==> src/rtl/inst_sram_ctrl.sv <==
// Instruction-fetch responder: turns a chip-enable + PC request into a timed
// read of the external 32-bit instruction SRAM and returns the word with a
// one-cycle valid strobe, holding the PC stage via stall_req_o meanwhile.
module inst_sram_ctrl #(
    parameter int unsigned WAIT_CYCLES = 1,
    parameter logic [31:0] BASE_ADDR   = 32'h80000000,
    parameter int unsigned ADDR_W      = 20
) (
    input  logic              clk,
    input  logic              rst,
    input  logic              ce_i,
    input  logic [31:0]       pc_i,
    input  logic              flush_i,
    output logic [31:0]       inst_o,
    output logic              inst_valid_o,
    output logic              addr_err_o,
    output logic              stall_req_o,
    output logic [ADDR_W-1:0] ram_addr_o,
    output logic              ram_ce_n_o,
    output logic              ram_oe_n_o,
    output logic              ram_we_n_o,
    output logic [3:0]        ram_be_n_o,
    input  logic [31:0]       ram_data_i
);

    typedef enum logic [1:0] {IDLE, ACCESS, DONE} state_e;

    // Window bounds held in 33 bits so BASE_ADDR + window cannot wrap.
    localparam logic [32:0] WIN_LO = {1'b0, BASE_ADDR};
    localparam logic [32:0] WIN_HI = WIN_LO + (33'd1 << (ADDR_W + 2));

    state_e            state_q;
    logic [3:0]        cnt_q;
    logic [31:0]       inst_q;
    logic              valid_q;
    logic              addr_err_q;
    logic              flushed_q;
    logic [ADDR_W-1:0] ram_addr_q;
    logic              ram_ce_n_q;
    logic              ram_oe_n_q;
    logic              pc_legal_d;
    logic [ADDR_W-1:0] word_addr_d;

    // Decode whether the requested PC is word-aligned and inside the SRAM window.
    always_comb begin
        pc_legal_d  = (pc_i[1:0] == 2'b00) &&
                      ({1'b0, pc_i} >= WIN_LO) &&
                      ({1'b0, pc_i} <  WIN_HI);
        word_addr_d = ADDR_W'((pc_i - BASE_ADDR) >> 2);
    end

    // Fetch FSM: sample request, wait out SRAM access time, present result.
    always_ff @(posedge clk or negedge rst) begin
        if (!rst) begin
            state_q    <= IDLE;
            cnt_q      <= 4'd0;
            inst_q     <= 32'h0;
            valid_q    <= 1'b0;
            addr_err_q <= 1'b0;
            flushed_q  <= 1'b0;
            ram_addr_q <= '0;
            ram_ce_n_q <= 1'b1;
            ram_oe_n_q <= 1'b1;
        end else begin
            valid_q    <= 1'b0;
            addr_err_q <= 1'b0;
            case (state_q)
                IDLE: begin
                    flushed_q <= 1'b0;
                    if (ce_i) begin
                        if (pc_legal_d) begin
                            ram_addr_q <= word_addr_d;
                            ram_ce_n_q <= 1'b0;
                            ram_oe_n_q <= 1'b0;
                            cnt_q      <= 4'(WAIT_CYCLES);
                            state_q    <= ACCESS;
                        end else begin
                            addr_err_q <= 1'b1;
                            inst_q     <= 32'h0;
                        end
                    end
                end
                ACCESS: begin
                    // A flush seen at any point of the access kills the strobe,
                    // but the SRAM cycle itself is always allowed to finish.
                    flushed_q <= flushed_q | flush_i;
                    if (cnt_q != 4'd0) begin
                        cnt_q <= cnt_q - 4'd1;
                    end else begin
                        inst_q     <= ram_data_i;
                        ram_ce_n_q <= 1'b1;
                        ram_oe_n_q <= 1'b1;
                        valid_q    <= ~(flushed_q | flush_i);
                        state_q    <= DONE;
                    end
                end
                DONE: begin
                    state_q <= IDLE;
                end
                default: begin
                    state_q <= IDLE;
                end
            endcase
        end
    end

    // Hold the PC while a legal request is being accepted or an access runs.
    always_comb begin
        stall_req_o = (state_q == ACCESS) ||
                      ((state_q == IDLE) && ce_i && pc_legal_d);
    end

    // A flush arriving in the DONE cycle still has to cancel the strobe.
    assign inst_valid_o = valid_q & ~flush_i;
    assign inst_o       = inst_q;
    assign addr_err_o   = addr_err_q;
    assign ram_addr_o   = ram_addr_q;
    assign ram_ce_n_o   = ram_ce_n_q;
    assign ram_oe_n_o   = ram_oe_n_q;
    assign ram_we_n_o   = 1'b1;
    assign ram_be_n_o   = {4{ram_ce_n_q}};

endmodule

==> config.mk <==
export PLATFORM = asap7
export DESIGN_NAME = inst_sram_ctrl
export DESIGN_NICKNAME = d
export VERILOG_FILES = /design/src/rtl/inst_sram_ctrl.sv
export SDC_FILE = /design/constraint.sdc
export NUM_CORES = 1
export LEC_CHECK = 0
export ABC_AREA = 1
export BUFFER_PORTS_ARGS = -buffer_cell BUFx2_ASAP7_75t_R
export CAP_MARGIN = 15
export CORE_UTILIZATION = 35
export CORNER = TC
export DETAILED_ROUTE_END_ITERATION = 8
export PLACE_DENSITY = 0.66
export SYNTH_ARGS = -nofsm -noshare
export SYNTH_HDL_FRONTEND = slang
export SYNTH_SLANG_ARGS = --single-unit
==> constraint.sdc <==
# times in ps, capacitances in fF
create_clock -name clk -period 270 [get_ports clk]
set_clock_uncertainty 10 [all_clocks]
set_input_delay 13.5 -clock clk [delete_from_list [all_inputs] [get_ports clk]]
set_output_delay 13.5 -clock clk [all_outputs]
set_load 10 [all_outputs]
* Word-level counts from Yosys, hierarchy flattened *
Index checks and enable logic that the tools add are counted.

operators by class
  reductions and logical operators = 14
  bitwise operators = 4
  magnitude comparators = 2
  muxes and demuxes = 22
  $add $sub $neg = 2
  equal/unequal tests = 6

operators by type and width
  operator                 count
  $mux W32                 3
  $pmux W32 S2             1
  $ge A32 B32 Y1 const B   1
  $lt A32 B32 Y1 const B   1
  $sub A22 B1 Y22 const B  1
  $mux W4                  3
  $reduce_and A4 Y1        3
  $ne A2 B2 Y1 const B     5
  $mux W1                  8
  $pmux W4 S2              1
  $mux W2                  3
  $reduce_and A3 Y1        2
  $logic_and A1 B1 Y1      4
  $logic_not A2 Y1         2
  $pmux W1 S2              2
  $pmux W2 S2              1
  $reduce_bool A4 Y1       1
  $sub A4 B1 Y4 const B    1
  $eq A2 B1 Y1 const B     1
  $not A1 Y1               2
  $reduce_bool A2 Y1       1
  $and A1 B1 Y1            1
  $logic_or A1 B1 Y1       1
  $or A1 B1 Y1             1

word-level totals
  flip-flop bits (word level) = 62
  logic and storage cells = 58

* Longest topological paths before layout *
Gate-level depths: netlist of run 1.

  word-level depth = 6
  mapped depth = 10
  mapped depth without buffers = 7

* Least setup slack after synthesis of run 1 *
No wires, ideal clock.

  path kind = register to register
  start = register state_q[0]
  end = register ram_oe_n_q (netlist: ram_oe_n_o)
  required time = 235.9 ps
  stages on the path, launching flop included = 9
  setup time = 24.1 ps
  clock period less this slack = 257.2 ps
  arrival = 223.1 ps
  buffers on the path = 2
  slack = 12.8 ps
  cells stage by stage = DFFASRHQNx1 -> AND3x4 -> INVx3 -> OAI21x1 -> BUFx6f -> INVx8 -> BUFx12f -> OAI21x1 -> NAND2x2

on the way
  cells in the longest elaborated chain, start to end = 3

RTL lines
  element                                                              line  RTL
  start: declaration                                                   32    state_e state_q;
  start signal: assignment                                             55    state_q <= IDLE;
  start signal: assignment                                             76    state_q <= ACCESS;
  start signal: assignment                                             94    state_q <= DONE;
  $eq A2 B1 Y1 or $logic_not A2 Y1 (tied branches)                     67    case (state_q)
  $ne A2 B2 Y1 (no source line) or $reduce_bool A2 Y1 (tied branches)  -
  $reduce_and A4 Y1 (no source line)                                   -
  end signal: assignment                                               63    ram_oe_n_q <= 1'b1;
  end signal: assignment                                               74    ram_oe_n_q <= 1'b0;
  end signal: assignment                                               92    ram_oe_n_q <= 1'b1;
  end: declaration                                                     40    logic ram_oe_n_q;

Parallel ways exist; a longest one is shown, timed or not.
A chain may end at the register's enable or synchronous reset.

* Final worst setup path of run 1 *
  start = register state_q[0]
  end = output stall_req_o

on the way
  cells in the longest elaborated chain, start to end = 4

RTL lines
  element                           line  RTL
  $logic_not A2 Y1                  110   ((state_q == IDLE) && ce_i && pc_legal_d);
  $logic_and A1 B1 Y1 (2 in a row)  110
  $logic_or A1 B1 Y1 (*)            109   stall_req_o = (state_q == ACCESS) ||
  end: declaration                  17    output logic stall_req_o,

Every way passes the cells marked *; elsewhere a longest branch is shown, timed or not.

==> flow_metrics.env, run 1 <==
export IMPL_outcome="complete, no violations"
export IMPL_synth_commonest_cells="DFFASRHQNx1, INVx1, OAI21x1"
export IMPL_finalPower_w=0.000477
export IMPL_cts_sinks=62
export IMPL_cts_tree="done"
export IMPL_start_util=0.356
export IMPL_path_class="reg -> out"
export IMPL_die_y_um=14.6
export IMPL_core_area_um2=155
export IMPL_grt_pass1_wl_um=2090
export IMPL_finalSetupViolCount=0
export IMPL_gp_congestion=0.535
export IMPL_placed_area_um2=69.1
export IMPL_finalCriticalPeriod_ps=263
export IMPL_drive_above_1_share=0.486
export IMPL_postRouteAntennaNets=0
export IMPL_required_ps=247
export IMPL_placementRows=46
export IMPL_rsz0062_at_grt="yes"
export IMPL_path_clk_slew_ps=21
export IMPL_io_buffers=128
export IMPL_synth_avg_cell_area_um2=0.148
export IMPL_post_route_period_util=0.973
export IMPL_fin_nets=758
export IMPL_top_level_ports=130
export IMPL_htree_levels=3
export IMPL_yosys_warnings=1
export IMPL_cts_buffers=9
export IMPL_ys_seq_elements=62
export IMPL_stdcell_area_um2=80.4
export IMPL_hpwl_um=914
export IMPL_max_slew_margin_rel=0.637
export IMPL_clockBufferDepth=2
export IMPL_first_global_vias=4450
export IMPL_fp_dieW_um=14.6
export IMPL_netlist_area_um2=55.1
export IMPL_die_area_um2=212
export IMPL_antenna_cells=0
export IMPL_drc=0
export IMPL_first_iter_violations=48
export IMPL_grt_remaining_overflow=0
export IMPL_firstDrtPassIters=4
export IMPL_cp_start_kind="flip-flop"
export IMPL_worst_ep_arrival_time_ps=239
export IMPL_fin_util=0.519
export IMPL_fmax_mhz=3810
export IMPL_vias_per_cell=5.64
export IMPL_wl_per_cell_um=1.67
export IMPL_hold_depth=5
export IMPL_synthDominantCellAreaShare=0.426
export IMPL_grt_max_degree=27
export IMPL_maxCapViolCount=0
export IMPL_pwr_density_cell_nw_per_um2=5930
export IMPL_synth_ff_type="DFFASRHQNx1"
export IMPL_drv_slew=0
export IMPL_area_delta_synth_final_pct=45.9
export IMPL_finalHoldViolCount=0
export IMPL_path_max_fanout=3
export IMPL_grt_use_total=0.0791
export IMPL_root_buffer="BUFx4"
export IMPL_finalSetupTns_ps=0
export IMPL_end_kind="primary output"
export IMPL_synth_distinct_cells=25
export IMPL_worst_pin_slew_ps=116
export IMPL_hold_class="in -> reg"
export IMPL_synthArstFlopShare=1.00
export IMPL_ir_drop_mv=2.31
export IMPL_syn_inst=373
export IMPL_leakagePower_nw=72.1
export IMPL_worstSkewPairLatency_ps=62
export IMPL_ff2ff_path_depth=9
export IMPL_seq_area_frac_synth=0.426
export IMPL_yosys_area_top_type="DFFASRHQNx1"
export IMPL_wl_um=1320
export IMPL_vias=4435
export IMPL_synth_area_leaders="DFFASRHQNx1, OAI21x1, NAND3x1"
## layer usage
| metal | routed length, um | part of all wire | up-vias | track usage |
|---|---|---|---|---|
| M1 | - | - | 1731 | - |
| M3 | 669 | 0.51 | 265 | 0.167 |
| M5 | 81 | 0.061 | 0 | 0.0364 |
| M6 | 0 | 0 | 0 | 0 |
| M2 | 453 | 0.34 | 2342 | 0.158 |
| M7 | 0 | 0 | - | 0 |
| M4 | 113 | 0.086 | 97 | 0.0238 |
## worst paths after layout
| check | start | end | slack, ps |
|---|---|---|---|
| setup / recovery | state_q[0]$_DFFE_PN0P_ | stall_req_o | 7 |
| hold / removal | ram_data_i[30] | inst_o[30]$_DFFE_PN0P_ | 4 |
| setup reg to reg | state_q[1]$_DFFE_PN0P_ | inst_o[28]$_DFFE_PN0P_ | 8 |
| hold reg to reg | ram_addr_o[18]$_DFFE_PN0P_ | ram_addr_o[18]$_DFFE_PN0P_ | 46 |
| max in group asynchronous | rst | cnt_q[3]$_DFFE_PN0P_ | 185 |
| min in group asynchronous | rst | inst_o[15]$_DFFE_PN0P_ | 9 |
## registers in the layout, summed over array words and instances, names as in the netlist
name,flops
state_q,2
flushed_q,1
ram_addr_o,20
ram_oe_n_o,1
addr_err_o,1
valid_q,1
cnt_q,4
inst_o,32
## cells by family (layout without fill, tap and decap cells)
| kind of cell | count (synthesis) | count (layout) | share of synthesized area |
|---|---|---|---|
| XOR/XNOR | 1 | 1 | 0.00291 |
| flip-flops | 62 | 62 | 0.426 |
| AO/OA/AOI/OAI | 66 | 66 | 0.139 |
| buffers and inverters | 97 | 357 | 0.116 |
| AND/OR/NAND/NOR | 146 | 146 | 0.316 |
| other | 1 | 63 | 0.000793 |
## cell type report
cell class	count	area, um^2
well taps	92	2.68
flip-flops and latches	62	23.5
clock inverters	2	0.146
multi-input cells	213	25.2
fillers	810	74.5
inverters	67	3.15
repair buffers	273	21.2
tie cells	63	2.76
clock buffers	14	1.65
repair inverters	1	0.0875
## what timing repair did
item,4_1_cts,5_1_grt
gates cloned,1,0
setup buffers,5,0
hold buffers,108,10
hold endpoints to repair,82,10
pin swaps,1,1
endpoints found under the setup margin,32,6
gates resized for setup,5,4
## critical path, stage by stage, from the launching register on
cell and delay, ps:
DFFASRHQNx1 66, AND3x4 39, INVx4 10, NOR2x2 12, AO21x1 27, BUFx6f 24
## report_power, final
part | leakage (nW) | switching [W] | total (W) | internal (W)
Sequential | 10.3 | 0.000000825 | 0.000181 | 0.000180
Combinational | 59.6 | 0.0000438 | 0.0000825 | 0.0000387
Clock | 2.22 | 0.000100 | 0.000213 | 0.000113
## layout by cell type (no fill, tap or decap), types with 3 or more instances in the layout
cell           n
TIEHIx1       63
BUFx4          9
BUFx3         15
INVx3          4
AOI21x1        3
INVx1         62
NAND2x2       31
NAND3x1       33
NAND2x1       27
AND3x1        34
BUFx6f        11
BUFx2        247
NOR2x2         5
DFFASRHQNx1   62
NOR2x1         9
AND2x2         3
BUFx10         3
OAI21x1       60
## stage by stage
stage               hold WS (ps)  setup WS, ps  cells
floorplan                  -23.2          12.8    435
global placement            28.3         0.492    647
detailed placement          29.1         -6.54    647
CTS                       0.0159         0.867    777
global route               0.114         -3.07    787
finish                      3.91          7.19    787
(Power assumes the default switching activity.)
==> run 2, diff against run 1 <==
--- a/config.mk
+++ b/config.mk
@@ -10,6 +10,7 @@
 export CAP_MARGIN = 15
 export CORE_UTILIZATION = 35
 export CORNER = TC
+export CTS_BUF_LIST = BUFx8_ASAP7_75t_R
 export DETAILED_ROUTE_END_ITERATION = 8
 export PLACE_DENSITY = 0.66
 export SYNTH_ARGS = -nofsm -noshare
==> run 2 against run 1 <==
  * Hold slack improved by 1.0 ps
  * Sequential power about the same
  * Critical endpoint unchanged
  * Routed wire length is 4.9% lower
  * Final cell count fell by 4.8%
  * Non-clock buffer count shrank 37
==> flow_metrics.env, run 2 (synthesis gave the netlist of run 1 again) <==
export IMPL_finalSetupViolCount=0
export IMPL_io_buffers=128
export IMPL_drv_slew=0
export IMPL_hold_class="in -> reg"
export IMPL_htree_levels=3
export IMPL_top_level_ports=130
export IMPL_slowest_delay_ps=65
export IMPL_wl_per_cell_um=1.67
export IMPL_fmax_mhz=3820
export IMPL_critPathMostFrequentCell="BUFx3"
export IMPL_root_buffer="BUFx8"
export IMPL_cp_start_kind="flip-flop"
export IMPL_path_max_fanout=15
export IMPL_antenna_cells=0
export IMPL_grt_pass1_wl_um=2010
export IMPL_path_clk_slew_ps=15
export IMPL_max_slew_margin_rel=0.639
export IMPL_first_iter_violations=46
export IMPL_p_switching_w=0.000147
export IMPL_maxCapViolCount=0
export IMPL_grt_max_degree=34
export IMPL_worstSkewPairLatency_ps=52
export IMPL_drc=0
export IMPL_internal_power_w=0.000347
export IMPL_regArea_um2=23.5
export IMPL_grt_remaining_overflow=0
export IMPL_layout_commonest_cell="BUFx2"
export IMPL_p_comb_frac=0.155
export IMPL_fp_dieW_um=14.6
export IMPL_die_y_um=14.6
export IMPL_ir_drop_mv=2.14
export IMPL_required_ps=247
export IMPL_worst_ep_arrival_time_ps=238
export IMPL_outcome="complete, no violations"
export IMPL_finalCriticalPeriod_ps=262
export IMPL_multi_input_area_um2=25.2
export IMPL_cts_tree="done"
export IMPL_grt_use_total=0.0756
export IMPL_cts_buffers=9
export IMPL_postRouteAntennaNets=0
export IMPL_firstDrtPassIters=4
export IMPL_worstPathCellList="BUFx3 -> BUFx3 -> AO21x1 -> BUFx4f"
export IMPL_fin_hold_ws_ps=4.90
export IMPL_rsz0062_at_grt="no"
export IMPL_end_kind="primary output"
export IMPL_worst_pin_slew_ps=115
export IMPL_drive_above_1_share=0.454
export IMPL_hpwl_um=914
export IMPL_post_route_period_util=0.969
export IMPL_path_class="reg -> out"
export IMPL_finalHoldViolCount=0
export IMPL_placementRows=46
export IMPL_clockBufferDepth=2
export IMPL_leakagePower_nw=68.2
export IMPL_vias=4233
export IMPL_pwr_share_seq=0.369
export IMPL_gp_congestion=0.535
export IMPL_switching_share=0.297
export IMPL_pwr_density_cell_nw_per_um2=6350
export IMPL_fill_cells=824
export IMPL_area_delta_synth_final_pct=41.0
export IMPL_core_area_um2=155
export IMPL_layout_common_cells="BUFx2, INVx1, TIEHIx1, DFFASRHQNx1, OAI21x1"
export IMPL_fin_nets=720
export IMPL_vias_per_cell=5.65
export IMPL_wl_um=1250
export IMPL_largest_reg_flops=32
export IMPL_clkPwrFrac=0.476
export IMPL_start_util=0.356
export IMPL_cts_sinks=62
export IMPL_first_global_vias=4312
export IMPL_finalSetupTns_ps=0
export IMPL_cpMaxStageDelayCell="DFFASRHQNx1"
export IMPL_die_area_um2=212
[run 2: what timing repair did]
| item | CTS | global route |
|---|---|---|
| endpoints found under the hold margin | 81 | 0 |
| pin swaps | 0 | 1 |
| endpoints found under the setup margin | 31 | 34 |
| setup buffers | 3 | 4 |
| hold buffers | 79 | 0 |
| gates resized for setup | 3 | 1 |
[run 2: power by group through the flow]
stage          combinational (W)  clock, W  sequential (W)
6_report               0.0000766  0.000235        0.000182
5_1_grt                0.0000806  0.000250        0.000182
4_1_cts                0.0000759  0.000239        0.000182
3_5_place_dp           0.0000564         0        0.000187
3_3_place_gp           0.0000561         0        0.000187
2_1_floorplan          0.0000328         0        0.000187
[run 2: final cells by class]
cell class / count / share of cell area
clock buffers: 10 / 0.0225
clock inverters: 6 / 0.00450
inverters: 67 / 0.0403
multi-input cells: 213 / 0.324
flip-flops and latches: 62 / 0.302
well taps: 92 / 0.0345
tie cells: 63 / 0.0354
repair buffers: 236 / 0.236
[run 2: through the flow]
| step | cells | instance area, um^2 | util | setup slack [ps] | power, W |
|---|---|---|---|---|---|
| after floorplan | 435 | 57.8 | - | 12.8 | 0.000219 |
| after global placement | 647 | 69.1 | 0.446 | 0.492 | 0.000243 |
| after detailed placement | 647 | 69.1 | 0.446 | -6.54 | 0.000243 |
| after CTS | 745 | 77.3 | 0.499 | 0.532 | 0.000498 |
| after global routing | 749 | 77.8 | 0.502 | 0.189 | 0.000512 |
| final | 749 | 77.8 | 0.502 | 8.36 | 0.000494 |
[run 2: final timing paths]
kind | startpoint | end | slack, ps | cells after the start
max in group asynchronous | rst | cnt_q[3]$_DFFE_PN0P_ | 176 | 5
min | pc_i[20] | ram_addr_o[18]$_DFFE_PN0P_ | 5 | 5
min reg2reg | ram_addr_o[18]$_DFFE_PN0P_ | ram_addr_o[18]$_DFFE_PN0P_ | 46 | 1
max reg2reg | state_q[1]$_DFFE_PN0P_ | inst_o[28]$_DFFE_PN0P_ | 12 | 9
min in group asynchronous | rst | ram_oe_n_o$_DFFE_PN1P_ | 19 | 5
max | state_q[1]$_DFFE_PN0P_ | stall_req_o | 8 | 4
[run 2: critical path: cells and delay by family, from the launching register on]
kind	cells	cell delay [ps]
compound gates	1	30
buf+inv	3	87
flops	1	65
[run 2: layer usage]
metal,track usage,wire length (um),vias up
M1,-,-,1655
M2,0.154,431,2232
M3,0.156,631,253
M4,0.0233,112,93
M5,0.0354,79,0
M6,0,0,0
M7,0,0,-
==> run 3, diff against run 2 <==
--- a/config.mk
+++ b/config.mk
@@ -11,8 +11,10 @@
 export CORE_UTILIZATION = 35
 export CORNER = TC
 export CTS_BUF_LIST = BUFx8_ASAP7_75t_R
+export CTS_CLUSTER_DIAMETER = 50
 export DETAILED_ROUTE_END_ITERATION = 8
 export PLACE_DENSITY = 0.66
+export SETUP_SLACK_MARGIN = 15.0
 export SYNTH_ARGS = -nofsm -noshare
 export SYNTH_HDL_FRONTEND = slang
 export SYNTH_SLANG_ARGS = --single-unit
==> run 3 against run 2 <==
  * Global-route usage up 0.20 points
  * Via count up 1.9%
  * Sequential power about the same
  * Die area unchanged
  * Register-to-register slack worse by 8 ps
  * Hold slack worse by 1.4 ps
  * Highest routed layer unchanged
==> flow_metrics.env, run 3 (synthesis gave the netlist of run 1 again) <==
export IMPL_outcome="complete, no violations"
export IMPL_post_route_period_util=0.986
export IMPL_area_delta_synth_final_pct=46.5
export IMPL_layout_common_cells="BUFx2, TIEHIx1, INVx1, DFFASRHQNx1, OAI21x1"
export IMPL_vias_per_cell=5.72
export IMPL_antenna_cells=0
export IMPL_first_global_vias=4431
export IMPL_die_y_um=14.6
export IMPL_fin_util=0.521
export IMPL_cts_tree="done"
export IMPL_leakagePower_nw=73.0
export IMPL_wl_per_cell_um=1.75
export IMPL_cts_buffers=9
export IMPL_finalCriticalPeriod_ps=266
export IMPL_cp_top_family="simple AND/OR/NAND/NOR gates"
export IMPL_fin_nets=725
export IMPL_htree_levels=3
export IMPL_finalSetupViolCount=0
export IMPL_worstPathCellList="BUFx3 -> AND2x2 -> NAND3x1 -> BUFx6f -> NAND3x1 -> NAND2x2"
export IMPL_first_iter_violations=97
export IMPL_fp_dieW_um=14.6
export IMPL_grt_use_total=0.0777
export IMPL_slowest_delay_ps=73
export IMPL_finalNonFillerCells=754
export IMPL_placementRows=46
export IMPL_root_buffer="BUFx8"
export IMPL_finalHoldViolCount=0
export IMPL_rsz0062_at_grt="yes"
export IMPL_postRouteAntennaNets=0
export IMPL_finalPower_w=0.000510
export IMPL_core_area_um2=155
export IMPL_maxCapViolCount=0
export IMPL_vias=4315
export IMPL_start_util=0.356
export IMPL_grt_max_degree=34
export IMPL_grt_remaining_overflow=0
export IMPL_ir_drop_mv=2.50
export IMPL_firstDrtPassIters=3
export IMPL_end_kind="flip-flop"
export IMPL_pwr_density_cell_nw_per_um2=6320
export IMPL_clockBufferDepth=2
export IMPL_drive_above_1_share=0.476
export IMPL_io_buffers=128
export IMPL_layout_commonest_cell="BUFx2"
export IMPL_top_level_ports=130
export IMPL_gp_congestion=0.539
export IMPL_grt_pass1_wl_um=2060
export IMPL_largest_reg_flops=32
export IMPL_fmax_mhz=3760
export IMPL_worst_path_buf_inv=2
export IMPL_path_class="reg -> reg"
export IMPL_cpMaxStageDelayCell="DFFASRHQNx1"
export IMPL_path_max_fanout=12
export IMPL_critPathMostFrequentCell="NAND3x1"
export IMPL_drv_slew=0
export IMPL_cp_start_kind="flip-flop"
export IMPL_cts_sinks=62
export IMPL_worst_ep_arrival_time_ps=291
export IMPL_max_slew_margin_rel=0.626
export IMPL_wl_um=1320
export IMPL_worstSkewPairLatency_ps=53
export IMPL_fill_cells=783
export IMPL_hold_class="in -> reg"
export IMPL_die_area_um2=212
export IMPL_hpwl_um=901
export IMPL_path_clk_slew_ps=17
export IMPL_worst_pin_slew_ps=120
export IMPL_placed_cells=648
export IMPL_drc=0
export IMPL_required_ps=295
==> run 3: cell count changes in the layout (fill, tap and decap cells not counted), moves of 4 or more <==
| cell | change |
|---|---|
| BUFx12f | +6 |
| NAND2x1 | -4 |
| NAND3x1 | -6 |
| NAND2x2 | +4 |
| BUFx3 | -4 |
| INVx3 | -4 |
| INVx4 | +5 |
| NAND3x2 | +6 |
==> run 3: power by group <==
part / switching, W / total (W) / leakage, nW / internal (W)
sequential: 0.000000810 / 0.000182 / 10.3 / 0.000181
combinational: 0.0000450 / 0.0000837 / 59.9 / 0.0000386
clock: 0.000119 / 0.000245 / 2.84 / 0.000125
total: 0.000165 / 0.000510 / 73.0 / 0.000345
==> run 3: metrics by stage <==
step	hold slack, ps	setup WS (ps)	area, um^2	TNS (ps)
after detailed placement	29.2	-5.41	69.2	-127
after global routing	2.06	-0.900	80.8	-2.05
final	3.52	3.80	80.8	0
after CTS	2.51	3.45	78.3	0
after floorplan	-23.2	12.8	57.8	0
after global placement	28.8	0.326	69.2	0
==> run 3: worst reg2reg max path, stage by stage, from the launching register on <==
cell and delay [ps]:
DFFASRHQNx1 73, BUFx3 30, AND2x2 25, NAND3x1 30
BUFx6f 37, NAND3x1 28, NAND2x2 16
==> run 3: path summary, 6_finish.rpt <==
| check | startpoint | to | slack [ps] | cells after the start |
|---|---|---|---|---|
| setup / recovery | state_q[1]$_DFFE_PN0P_ | inst_o[22]$_DFFE_PN0P_ | 4 | 6 |
| hold / removal | pc_i[18] | ram_addr_o[16]$_DFFE_PN0P_ | 4 | 5 |
| setup reg to reg | state_q[1]$_DFFE_PN0P_ | inst_o[22]$_DFFE_PN0P_ | 4 | 6 |
| hold reg to reg | ram_addr_o[14]$_DFFE_PN0P_ | ram_addr_o[14]$_DFFE_PN0P_ | 46 | 1 |
| max in group asynchronous | rst | flushed_q$_DFFE_PN0P_ | 173 | 5 |
| min in group asynchronous | rst | inst_o[7]$_DFFE_PN0P_ | 18 | 5 |
==> run 3: what timing repair did <==
| item | in CTS | in global routing |
|---|---|---|
| hold buffers | 79 | 0 |
| hold endpoints to repair | 80 | 0 |
| pin swaps | 2 | 5 |
| setup buffers | 7 | 0 |
| gates cloned | 1 | 4 |
| gates resized for setup | 15 | 30 |
| endpoints found under the setup margin | 34 | 54 |
==> run 3: layout make-up <==
type                            instances  area, um^2  area share
Clock buffer                            9        1.57      0.0195
Clock inverter                          7       0.598     0.00740
Inverter                               67        3.24      0.0401
Multi-Input combinational cell        213        26.2       0.325
Sequential cell                        62        23.5       0.291
Tap cell                               92        2.68      0.0332
Tie cell                               63        2.76      0.0341
Timing Repair Buffer                  240        19.9       0.246
Timing Repair inverter                  1       0.350     0.00433
==> run 3: layer usage <==
layer | track usage | share of wire | vias to the layer above | wire length [um]
M7 | 0 | 0 | - | 0
M6 | 0 | 0 | 0 | 0
M5 | 0.0348 | 0.059 | 0 | 78
M4 | 0.0295 | 0.075 | 93 | 99
M3 | 0.159 | 0.51 | 218 | 666
M2 | 0.156 | 0.36 | 2344 | 471
M1 | - | - | 1660 | -
